===== src/rtl/simd_regfile_stop_rx.sv =====
// Double-buffered SIMD configuration register file feeding the stOp stage.
// SIMD beats fill a shadow bank; a beat flagged "last" commits the shadow
// bank (with that beat merged in) to the active bank. If the active bank is
// still owned by stOp, the commit waits in HOLD until stOp consumes it.
module simd_regfile_stop_rx #(
  parameter int NUM_REGS = 10,
  parameter int DATA_W   = 32,
  parameter int ADDR_W   = 4
) (
  input  logic                       clk,
  input  logic                       reset_poweron,
  input  logic [7:0]                 peId,
  input  logic                       simd__scntl__valid,
  input  logic [ADDR_W-1:0]          simd__scntl__addr,
  input  logic [DATA_W-1:0]          simd__scntl__data,
  input  logic                       simd__scntl__last,
  output logic                       scntl__simd__ready,
  output logic                       scntl__simd__err,
  output logic                       scntl__stop__cfg_valid,
  input  logic                       stop__scntl__cfg_ready,
  output logic [NUM_REGS*DATA_W-1:0] scntl__stop__cfg_bus,
  output logic [7:0]                 scntl__stop__cfg_tag,
  output logic [7:0]                 scntl__stop__cfg_peid
);

  // state | meaning
  // IDLE  | no partial set in the shadow bank, beats accepted
  // LOAD  | partial set being written, beats accepted
  // HOLD  | last beat seen, waiting for stOp to release the active bank
  typedef enum logic [1:0] {IDLE, LOAD, HOLD} state_t;

  localparam logic [ADDR_W:0] NUM_REGS_W = (ADDR_W+1)'(NUM_REGS);

  state_t              state_q, state_d;
  logic                ready_q;
  logic                cfg_valid_q;
  logic [7:0]          tag_q;
  logic [7:0]          peid_q;
  logic                err_q;
  logic [DATA_W-1:0]   shadow_q [NUM_REGS];
  logic [DATA_W-1:0]   shadow_d [NUM_REGS];
  logic [DATA_W-1:0]   active_q [NUM_REGS];

  logic accept;
  logic in_range;
  logic bank_free;
  logic commit;

  // Beat acceptance, shadow merge, and commit/next-state decisions.
  always_comb begin
    accept    = simd__scntl__valid & ready_q;
    in_range  = ({1'b0, simd__scntl__addr} < NUM_REGS_W);
    bank_free = ~cfg_valid_q | stop__scntl__cfg_ready;

    shadow_d = shadow_q;
    if (accept && in_range) begin
      for (int i = 0; i < NUM_REGS; i++) begin
        if (simd__scntl__addr == ADDR_W'(i)) shadow_d[i] = simd__scntl__data;
      end
    end

    commit  = 1'b0;
    state_d = state_q;
    case (state_q)
      IDLE, LOAD: begin
        if (accept) begin
          if (simd__scntl__last) begin
            if (bank_free) begin
              commit  = 1'b1;
              state_d = IDLE;
            end else begin
              state_d = HOLD;
            end
          end else begin
            state_d = LOAD;
          end
        end
      end
      HOLD: begin
        if (stop__scntl__cfg_ready) begin
          commit  = 1'b1;
          state_d = IDLE;
        end
      end
      default: state_d = IDLE;
    endcase
  end

  // FSM state and registered handshake/status outputs.
  always_ff @(posedge clk or negedge reset_poweron) begin
    if (!reset_poweron) begin
      state_q     <= IDLE;
      ready_q     <= 1'b0;
      cfg_valid_q <= 1'b0;
      tag_q       <= 8'd0;
      peid_q      <= 8'd0;
      err_q       <= 1'b0;
    end else begin
      state_q <= state_d;
      ready_q <= (state_d != HOLD);
      if (accept && !in_range) err_q <= 1'b1;
      if (commit) begin
        cfg_valid_q <= 1'b1;
        tag_q       <= tag_q + 8'd1;
        peid_q      <= peId;
      end else if (cfg_valid_q && stop__scntl__cfg_ready) begin
        cfg_valid_q <= 1'b0;
      end
    end
  end

  // Shadow bank tracks every accepted write; active bank loads on commit.
  always_ff @(posedge clk or negedge reset_poweron) begin
    if (!reset_poweron) begin
      shadow_q <= '{default: '0};
      active_q <= '{default: '0};
    end else begin
      shadow_q <= shadow_d;
      if (commit) active_q <= shadow_d;
    end
  end

  genvar g;
  for (g = 0; g < NUM_REGS; g++) begin : g_bus
    assign scntl__stop__cfg_bus[g*DATA_W +: DATA_W] = active_q[g];
  end

  assign scntl__simd__ready     = ready_q;
  assign scntl__simd__err       = err_q;
  assign scntl__stop__cfg_valid = cfg_valid_q;
  assign scntl__stop__cfg_tag   = tag_q;
  assign scntl__stop__cfg_peid  = peid_q;

endmodule


===== config.mk =====
export PLATFORM = ihp-sg13g2
export DESIGN_NAME = simd_regfile_stop_rx
export DESIGN_NICKNAME = d
export VERILOG_FILES = /design/src/rtl/simd_regfile_stop_rx.sv
export SDC_FILE = /design/constraint.sdc
export NUM_CORES = 1
export LEC_CHECK = 0
export BUFFER_PORTS_ARGS = -buffer_cell sg13g2_buf_2
export CORE_ASPECT_RATIO = 1.2
export CORE_MARGIN = 20
export CORE_UTILIZATION = 35
export CTS_BUF_LIST = sg13g2_buf_4 sg13g2_buf_8
export CTS_CLUSTER_SIZE = 8
export DETAILED_ROUTE_END_ITERATION = 8
export PLACE_DENSITY = 0.56
export SETUP_SLACK_MARGIN = 0.3
export SLEW_MARGIN = 5
export SYNTH_ARGS = -nofsm -noshare
export SYNTH_HDL_FRONTEND = slang
export SYNTH_SLANG_ARGS = --single-unit

===== constraint.sdc =====
create_clock -name clk -period 1.85 [get_ports clk]
set_input_delay 0.37 -clock clk [delete_from_list [all_inputs] [get_ports clk]]
set_output_delay 0.37 -clock clk [all_outputs]
set_load 0.005 [all_outputs]

* Word level (Yosys, flattened, before mapping)
Cells that the tools add are included.
Storage, ports and cells: logic and storage cells 74, flip-flop bits (word level) 661
Cells by class: mux-type cells 23, reduce and logical (&&, ||, !) cells 8, $add $sub $neg 1, magnitude comparators 1, bitwise logic cells 3, equality and inequality tests 12
Operators with widths (number):
- 32-bit two-way mux | 10
- 320-bit two-way mux | 1
- 4-bit by 3-bit equality test with 1-bit output, second input constant | 4
- 8-bit by 1-bit adder with 8-bit output, second input constant | 1
- 4-bit by 2-bit equality test with 1-bit output, second input constant | 2
- 4-bit equality test, second input constant | 2
- 2-bit two-way mux | 4
- 1-bit two-way mux | 6
- 4-bit by 1-bit equality test with 1-bit output, second input constant | 1
- 4-bit logical NOT | 1
- 4-bit < comparator, second input constant | 1
- 2-bit case mux with 2 select lines | 1
- 1-bit logical AND | 3
- 2-bit by 1-bit equality test with 1-bit output, second input constant | 1
- 2-bit equality test, second input constant | 1
- 2-bit logical NOT | 1
- 2-bit != test, second input constant | 1
- 1-bit case mux with 2 select lines | 1
- 2-bit nonzero test | 1
- 2-bit OR reduction | 1
- 1-bit bitwise AND | 1
- 1-bit logical NOT | 1
- 1-bit inverter | 1
- 1-bit bitwise OR | 1

* Depth between registers and ports, before layout
Gate-level depths: netlist (run 1).
depth after elaboration 7, mapped depth 8, depth with buffers taken out 4

* Worst setup path before layout (run 1)
OpenSTA, ideal clock, no wires.
path kind input-to-reg, start in simd__scntl__addr[3], end reg active_q (netlist bit scntl__stop__cfg_bus[258]), data arrival time 1.282 ns, cell stages on the path 5, setup slack 0.446 ns, path through nand3_1 nor4_2 buf_8 mux2_2 mux2_1
RTL lines:
- from (decl) | RTL line 14 | input logic [ADDR_W-1:0] simd__scntl__addr,
- to (signal assigned) | RTL line 119 | if (commit) active_q <= shadow_d;
- to (decl) | RTL line 42 | logic [DATA_W-1:0] active_q [NUM_REGS];

==> results of run 1 <==
==> cell usage after synthesis <==
master    count  area, µm²
mux2_1      618      11200
inv_2         1       7.26
nor2_1        3       21.8
or2_1         2       18.1
mux2_2       30        599
nor4_2        3       65.3
nand4_1       5       54.4
inv_1         4       21.8
nor3_1        2       18.1
and2_1        2       18.1
a21o_1        1       12.7
dfrbpq_1    661      32400
buf_1         5       36.3
xnor2_1       5       72.6
buf_8        16        377
or4_1         2       29.0
nand2b_2      1       14.5
a21oi_1       5       45.4
nand2_1       8       58.1
nor2b_1       2       18.1
nand3_1       2       18.1
xor2_1        3       43.5
nor3_2        3       49.0
buf_4        70       1020
buf_2        20        181
nand2b_1      4       36.3
o21ai_1       4       36.3
==> cell type report <==
type                       count  area [µm²]  area share [%]
clock buffer                 113        2670            4.95
clock inverter                 2        12.7          0.0236
inverter                       5        29.0          0.0539
multi-input combinational    705       12400            23.1
sequential                   661       32400            60.1
timing repair buffer         693        6340            11.8
==> sequential cells by signal, indices dropped and copies added (netlist names) <==
signal and flops:
scntl__simd__err 1, shadow_q 320, scntl__stop__cfg_valid 1, scntl__simd__ready 1, scntl__stop__cfg_tag 8, scntl__stop__cfg_peid 8, state_q 2, scntl__stop__cfg_bus 320
==> routing by layer <==
layer | vias up | wire length [µm] | track usage, %
Metal2 | 6760 | 53800 | 18.8
Metal4 | 7 | 343 | 0
Metal3 | 57 | 43100 | 12.3
Metal1 | 7165 | - | -
Metal5 | - | 30 | 0
==> metrics by stage <==
step           std cells  util (%)
2_1_floorplan       1482         -
3_3_place_gp        2060      39.2
3_5_place_dp        2060      39.2
4_1_cts             2177      41.2
5_1_grt             2179      41.3
6_report            2179      41.3
==> layout by cell type, fill, tap and decap left out, types with 3 or more instances in the layout <==
cell type / instances
a21oi_1: 5
buf_1: 194
buf_2: 460
buf_4: 18
buf_8: 134
dfrbpq_1: 661
inv_1: 5
mux2_1: 618
mux2_2: 30
nand2_1: 7
nand2b_1: 4
nand4_1: 5
nor2_1: 3
nor3_2: 3
nor4_2: 3
o21ai_1: 4
xnor2_1: 5
xor2_1: 3
==> what timing repair did <==
item	CTS	global route
setup buffers	2	2
endpoints found under the setup margin	68	72
gates resized for setup	2	2
pin swaps	1	2
==> cell families (layout without fill, tap and decap cells) <==
family          count (synthesis)  after routing  share of synthesized area (%)
compound gates                 10             10                          0.203
xor+xnor                        8              8                          0.250
buf+inv                       116            813                           3.53
flops                         661            661                           69.7
mux                           648            648                           25.4
simple gates                   39             39                          0.902
==> where the power goes <==
group          switching [µW]  total, µW  internal, µW
Combinational            2630       6750          4130
Sequential               1750      27600         25800
Clock                    3550       8040          4490
==> final timing paths <==
kind	startpoint	end	slack, ps
max	scntl__simd__ready	scntl__stop__cfg_bus[122]	380
min	stop__scntl__cfg_ready	state_q[1]	140
max reg2reg	scntl__simd__ready	scntl__stop__cfg_bus[122]	380
min reg2reg	state_q[1]	state_q[0]	280
max in group asynchronous	reset_poweron	scntl__stop__cfg_bus[121]	850
min in group asynchronous	reset_poweron	shadow_q[245]	420
==> impl_metrics.csv, run 1 <==
group,metric,value,unit
finish,fillers,7404,
finish,drive_gt1_share,30.0,%
routing,postRouteWirelength,97.2,mm
sta,finalMaxSlewViolations,0,
pwr,leakage,5.21,µW
pwr,power-per-cell-area,787,nW/µm²
routing,drt-pass1-iter-count,4,
cts,cts-root-buf,"buf_8",
run_status,failed_checks,"fanout limit",
die,taps,0,
finish,n_antenna_cell,0,
sta,fin_worst_skew,9.82,ps
worst_setup_path,path_common_cell,"mux2_1",
grt,grt_max_degree,17,
placement,placedInstanceArea,51200,µm²
worst_setup_path,crit_type,"reg2reg",
die,core_area,131000,µm²
finish,fin_nets,2215,
sta,period_share,79.2,%
finish,final_cell_area,53900,µm²
cts,htree_levels,4,
flow_run,max_cap_violations,0,
cts,clk_latency,390,ps
worst_setup_path,cp_cell_sequence,"and2_1 -> nand4_1 -> buf_4 -> buf_1 -> mux2_1 -> mux2_1",
grt,overflow,0,
sta,timing.final.ws_setup,384,ps
grt,grt_usage,7.63,%
die,io_pins,388,
run_status,status,"finished, violations left",
worst_setup_path,cp_top_family,"buffers and inverters",
sta,rsz0062_at_grt,"no",
synthesis,netlist_instances,1482,
worst_setup_path,path_buf_inv,2,
synthesis,netlist_area,46500,µm²
worst_setup_path,crit_required,2110,ps
sta,hold-worst-slack,142,ps
cts,clk_pin_slew,40,ps
cts,cts_tree,"done",
placement,pre_cts_ws,36.0,ps
cts,clockBufferDepth,3,
sta,drv_fanout,1,
die,dieWidth,373,µm
grt,first_global_vias,16000,
die,initial_utilization,35.6,%
cts,cts_hold_buf,0,
synthesis,avgSynthCellArea,31.4,µm²
worst_setup_path,crit_path_end_kind,"flip-flop",
die,dieArea,164000,µm²
worst_setup_path,cp_data_arrival_time,1730,ps
cts,cts_num_sinks,661,
synthesis,ys_types,27,
grt,antenna_found_initial,0,
cts,cts_buffers,100,
die,die_h,439,µm
worst_setup_path,crit_fanout,7,
sta,max_slew_margin,87.7,%
sta,max_freq,682,MHz
routing,drc,0,
placement,gp_congestion,0.540,
placement,place_hpwl,75.2,mm
worst_setup_path,worstSetupPathDepth,6,
synthesis,yosysWarnings,1,
finish,area.growth.synth_to_final,16.0,%
worst_setup_path,cp-start-kind,"flip-flop",
hold_path,hold_class,"in2reg",
sta,setup_tns,0,ps
pwr,finalPower,42400,µW
worst_setup_path,slowest_delay,260,ps
hold_path,holdPathStages,2,
pwr,ir_drop,7.40,mV
sta,finalCriticalPeriod,1470,ps
synthesis,synth_seq_area_share,69.7,%
routing,vias,14000,
sta,setup_violations,0,
die,rows,104,
placement,port_buffers,387,
routing,drtIter0Drc,568,
routing,vias_per_cell,6.42,
synthesis,synth_nets,1531,
sta,final_hold_viol_count,0,
routing,detail-route-antenna-nets,0,
routing,detail_route.wl_per_cell,44.6,µm
worst_setup_path,slowest_stage,"dfrbpq_1",
synthesis,ys_seq_elements,661,
grt,grt_first_pass_wirelength,138,mm
sta,worst_pin_slew,308,ps
worst_setup_path,worst_r2r_path_depth,6,
Power figures use the tool's default switching activity.
==> inputs of run 2 (changes only) <==
- clock period: 1.85 -> 1.4 ns (I/O delays scaled with it)
==> run 2 against run 1 <==
Net effect: the run still ends with fanout limit unresolved; clock power rose by 33%; routed wire length grew 4.0%; final cell count rose by 8.8%; fmax up 7.9%; critical path depth up 3; non-clock buffer count rose by 191; sequential power grew 32%; register-to-register slack got worse by 340 ps; critical path type unchanged; largest power group unchanged.
==> impl_metrics.csv, run 2 (synthesis results as in run 1) <==
group,metric,value,unit
run_status,failed_checks,"fanout limit",
die,io_pins,388,
grt,grt.metal2_usage,19.6,%
cts,cts_tree,"done",
worst_setup_path,crit_fanout,8,
sta,fin_worst_skew,15.8,ps
sta,setup_violations,0,
pwr,leakage,4.97,µW
die,initial_utilization,35.6,%
grt,grt_first_pass_wirelength,143,mm
sta,drv_fanout,1,
finish,fin_nets,2406,
finish,n_antenna_cell,0,
pwr,finalPower,57600,µW
finish,multiInputGateArea,12500,µm²
grt,grt_usage,7.85,%
die,dieWidth,373,µm
cts,clk_pin_slew,30,ps
routing,postRouteWirelength,101,mm
placement,port_buffers,387,
routing,vias,14800,
pwr,power-per-cell-area,945,nW/µm²
die,taps,0,
cts,cts_num_sinks,661,
routing,drtIter0Drc,583,
sta,rsz0062_at_grt,"yes",
grt,overflow,0,
finish,final_common_cell,"dfrbpq_1",
cts,clockBufferDepth,3,
sta,finalMaxSlewViolations,0,
finish,drive_gt1_share,37.3,%
placement,gp_congestion,0.542,
pwr,combinationalPowerShare,18.0,%
finish,post-route-util,46.7,%
die,rows,104,
worst_setup_path,crit_type,"reg2reg",
die,dieArea,164000,µm²
sta,max_freq,736,MHz
routing,detail-route-antenna-nets,0,
grt,grt_use_metal4,0,%
sta,final_hold_viol_count,0,
finish,final_cells,2370,
routing,drc,0,
routing,detail_route.wl_per_cell,42.7,µm
grt,first_global_vias,16800,
worst_setup_path,crit_required,1660,ps
finish,seq_area,32500,µm²
finish,fillers,6958,
die,die_h,439,µm
grt,antenna_found_initial,0,
pwr,switching_share,18.8,%
grt,grt.busiest_layer,"Metal2",
sta,finalCriticalPeriod,1360,ps
cts,htree_levels,4,
pwr,ir_drop,10.0,mV
worst_setup_path,cp_data_arrival_time,1620,ps
die,core_area,131000,µm²
finish,area.growth.synth_to_final,31.2,%
finish,layout_common_cells,"dfrbpq_1, mux2_1, buf_2",
worst_setup_path,crit_path_end_kind,"flip-flop",
pwr,switchingPower,10800,µW
cts,cts-root-buf,"buf_8",
pwr,pwr-share-seq,63.4,%
run_status,status,"finished, violations left",
sta,max_slew_margin,85.9,%
hold_path,hold_class,"in2reg",
sta,worst_pin_slew,352,ps
grt,grt_max_degree,17,
cts,clk_latency,400,ps
worst_setup_path,cp-start-kind,"flip-flop",
pwr,p_clk_share,18.6,%
cts,cts_buffers,100,
placement,dp.cells,2112,
pwr,p_int,46800,µW
routing,vias_per_cell,6.24,
placement,place_hpwl,76.1,mm
flow_run,max_cap_violations,0,
grt,grt.metal3_usage,12.5,%
routing,drt-pass1-iter-count,4,
sta,period_share,97.0,%
## run 2: metrics by stage
step                cell area (µm²)  hold WS (ps)  setup TNS [ps]  setup slack, ps
floorplan                     47400           247               0             86.1
global placement              52700           259          -17420             -122
detailed placement            52700           274          -21060             -342
CTS                           58400          5.53               0             75.5
global route                  61000          22.0            -759            -51.2
finish                        61000           109               0             41.7
## run 2: layer usage
layer | wire [µm] | part of all wire [%]
Metal2 | 56300 | 56
Metal4 | 867 | 0.86
Metal3 | 43900 | 43
Metal5 | 0 | 0
## run 2: worst max-delay path, cell delays in order, from the launching register on
cell	delay (ps)
dfrbpq_2	200
buf_2	90
nand3_1	90
buf_1	100
nor4_2	110
buf_1	120
buf_8	100
buf_16	80
mux2_2	190
mux2_1	130
## run 2: final timing paths
kind,end,slack (ps),cells after the start,from
max,scntl__stop__cfg_bus[269],40,9,scntl__simd__ready
min,state_q[0],110,3,simd__scntl__last
max reg2reg,scntl__stop__cfg_bus[269],40,9,scntl__simd__ready
min reg2reg,scntl__stop__cfg_tag[7],280,1,scntl__stop__cfg_tag[7]
max in group asynchronous,scntl__stop__cfg_bus[274],670,4,reset_poweron
min in group asynchronous,shadow_q[292],220,2,reset_poweron
## run 2: timing repair
action,in CTS,in global routing
hold endpoints to repair,1,9
endpoints found under the setup margin,653,697
setup buffers,67,66
cloned,0,0
hold buffers,1,9
gates resized for setup,181,217
pin swaps,9,11
## run 2: power by group through the flow
stage	registers, µW	logic [µW]	clock network (µW)
after floorplan	35800	4430	0
after global placement	36600	9430	0
after detailed placement	36700	9520	0
after CTS	36500	10200	10800
after global routing	37000	11300	11500
final	36500	10400	10700
## run 2: cell type report
type                       instances  share of cell area (%)
timing repair buffer             884                    21.7
inverter                           5                  0.0536
clock inverter                     2                  0.0208
multi-input combinational        705                    20.6
clock buffer                     113                    4.37
sequential                       661                    53.3
==> inputs of run 3 (changes only) <==
- CELL_PAD_IN_SITES_DETAIL_PLACEMENT: not set -> 0
- CELL_PAD_IN_SITES_GLOBAL_PLACEMENT: not set -> 2
- CORE_UTILIZATION: 35 -> 30
- PLACE_DENSITY: 0.56 -> 0.61
- SKIP_LAST_GASP: not set -> 1
==> run 3 against run 2 <==
Net effect: the run still ends with fanout limit unresolved; non-clock buffer count shrank 51; via count shrank 3.0%; utilization shrank 8.0 points; total power shrank 0.74%; final area shrank 2.6%; flip-flop and latch count is the same; final cell count shrank 2.0%; first-iteration DRC count shrank 21%; register-to-register slack gained 50 ps; clock skew shrank 2.9 ps; largest cell class unchanged; global-route usage shrank 0.81 points; worst hold slack lost 22 ps.
==> impl_metrics.csv, run 3 (synthesis results as in run 1) <==
group,metric,value,unit
sta,period_share,93.5,%
placement,port_buffers,387,
pwr,ir_drop,9.85,mV
worst_setup_path,crit_path_end_kind,"flip-flop",
routing,drt-pass1-iter-count,4,
placement,place_hpwl,78.4,mm
cts,cts_buffers,101,
sta,setup_violations,0,
sta,finalMaxSlewViolations,0,
pwr,combinationalPowerShare,17.4,%
finish,final_cell_area,59400,µm²
cts,cts_tree,"done",
grt,first_global_vias,16400,
die,initial_utilization,30.3,%
grt,grt_max_degree,17,
pwr,pwr-share-seq,63.7,%
finish,fillers,8973,
cts,htree_levels,4,
flow_run,max_cap_violations,0,
hold_path,hold_class,"in2reg",
finish,final_common_cell,"dfrbpq_1",
pwr,p_int,46400,µW
grt,antenna_found_initial,1,
die,taps,0,
placement,placedInstanceArea,53000,µm²
worst_setup_path,cp_data_arrival_time,1590,ps
finish,n_antenna_cell,0,
die,dieArea,188000,µm²
cts,cts-root-buf,"buf_8",
cts,clockBufferDepth,3,
worst_setup_path,cp-start-kind,"flip-flop",
cts,cts_num_sinks,661,
grt,overflow,0,
placement,gp_congestion,0.531,
die,core_area,153000,µm²
sta,worst_pin_slew,263,ps
worst_setup_path,cp-startpoint,"scntl__simd__ready",
grt,grt_first_pass_wirelength,146,mm
cts,clk_pin_slew,30,ps
sta,rsz0062_at_grt,"yes",
routing,detail_route.wl_per_cell,44.4,µm
sta,drv_fanout,1,
die,rows,113,
pwr,finalPower,57200,µW
sta,fin_worst_skew,12.9,ps
routing,vias_per_cell,6.18,
sta,hold-worst-slack,86.8,ps
routing,postRouteWirelength,103,mm
die,die_h,471,µm
finish,fin_nets,2356,
die,dieWidth,399,µm
finish,drive_gt1_share,34.8,%
cts,clk_latency,400,ps
sta,final_hold_viol_count,0,
worst_setup_path,crit_fanout,8,
finish,layout_common_cells,"dfrbpq_1, mux2_1, buf_2",
routing,drc,0,
routing,drtIter0Drc,462,
finish,area.growth.synth_to_final,27.8,%
worst_setup_path,reg2reg_from,"scntl__simd__ready",
routing,detail-route-antenna-nets,0,
finish,seq_area,32400,µm²
die,io_pins,388,
pwr,leakage,6.43,µW
sta,max_slew_margin,89.5,%
run_status,failed_checks,"fanout limit",
grt,grt_usage,7.04,%
run_status,status,"finished, violations left",
pwr,switching_share,18.8,%
worst_setup_path,crit_type,"reg2reg",
placement,dp.cells,2122,
pwr,power-per-cell-area,964,nW/µm²
finish,multiInputGateArea,12500,µm²
routing,vias,14300,
worst_setup_path,crit_required,1680,ps
pwr,switchingPower,10800,µW
pwr,p_clk_share,18.9,%
hold_path,worstHoldStart,"peId[0]",
sta,finalCriticalPeriod,1310,ps
finish,final_cells,2322,
sta,max_freq,764,MHz
-- run 3: cell types whose count changed in the layout (fill, tap and decap cells not counted), sizes merged --
| cell | previous run | this run |
|---|---|---|
| buf | 987 | 937 |
| inv | 7 | 9 |
-- run 3: worst paths after layout --
kind                                              to  slack, ps  cells after the start
setup reg to reg           scntl__stop__cfg_bus[258]         90                      8
hold reg to reg                           state_q[0]        280                      1
min in group asynchronous  scntl__stop__cfg_bus[155]        280                      3
setup / recovery           scntl__stop__cfg_bus[258]         90                      8
max in group asynchronous  scntl__stop__cfg_bus[159]        510                      6
hold / removal              scntl__stop__cfg_peid[0]         90                      2
-- run 3: area by class of cell --
cell class	count	area share (%)
sequential	661	54.6
clock buffer	114	4.53
multi-input combinational	705	21.0
inverter	5	0.0550
clock inverter	4	0.0489
timing repair buffer	833	19.8
-- run 3: critical path, cell delays in order, from the launching register on --
cell and delay (ps):
dfrbpq_2 210, nand3_1 100, buf_2 100, nor4_2 140
buf_4 150, buf_16 100, buf_16 80, mux2_2 180
mux2_1 110
-- run 3: what timing repair did --
action                                  in CTS  in global routing
pin swaps                                   11                  5
hold buffers                                 1                  9
gates resized for setup                    158                 93
endpoints found under the hold margin        1                 10
endpoints found under the setup margin     674                799
setup buffers                               39                 33
-- run 3: metal layers --
| metal | wire, µm | global-route usage [%] |
|---|---|---|
| Metal5 | 0 | 0 |
| Metal3 | 44600 | 11.1 |
| Metal2 | 58300 | 17.7 |
| Metal4 | 198 | 0 |
-- run 3: through the flow --
stage	TNS, ps	utilization (%)	setup slack [ps]
6_report	0	38.7	91.5
5_1_grt	-322	38.7	-16.3
4_1_cts	0	37.7	59.2
3_5_place_dp	-42990	34.5	-311
3_3_place_gp	-51890	34.5	-325
2_1_floorplan	0	-	86.1
-- run 3: power groups by stage --
stage,combinational (µW),sequential (µW),clock (µW)
2_1_floorplan,4430,35800,0
3_3_place_gp,9480,36800,0
3_5_place_dp,9550,36800,0
4_1_cts,9980,36600,11000
5_1_grt,10900,37000,11600
6_report,9940,36500,10800
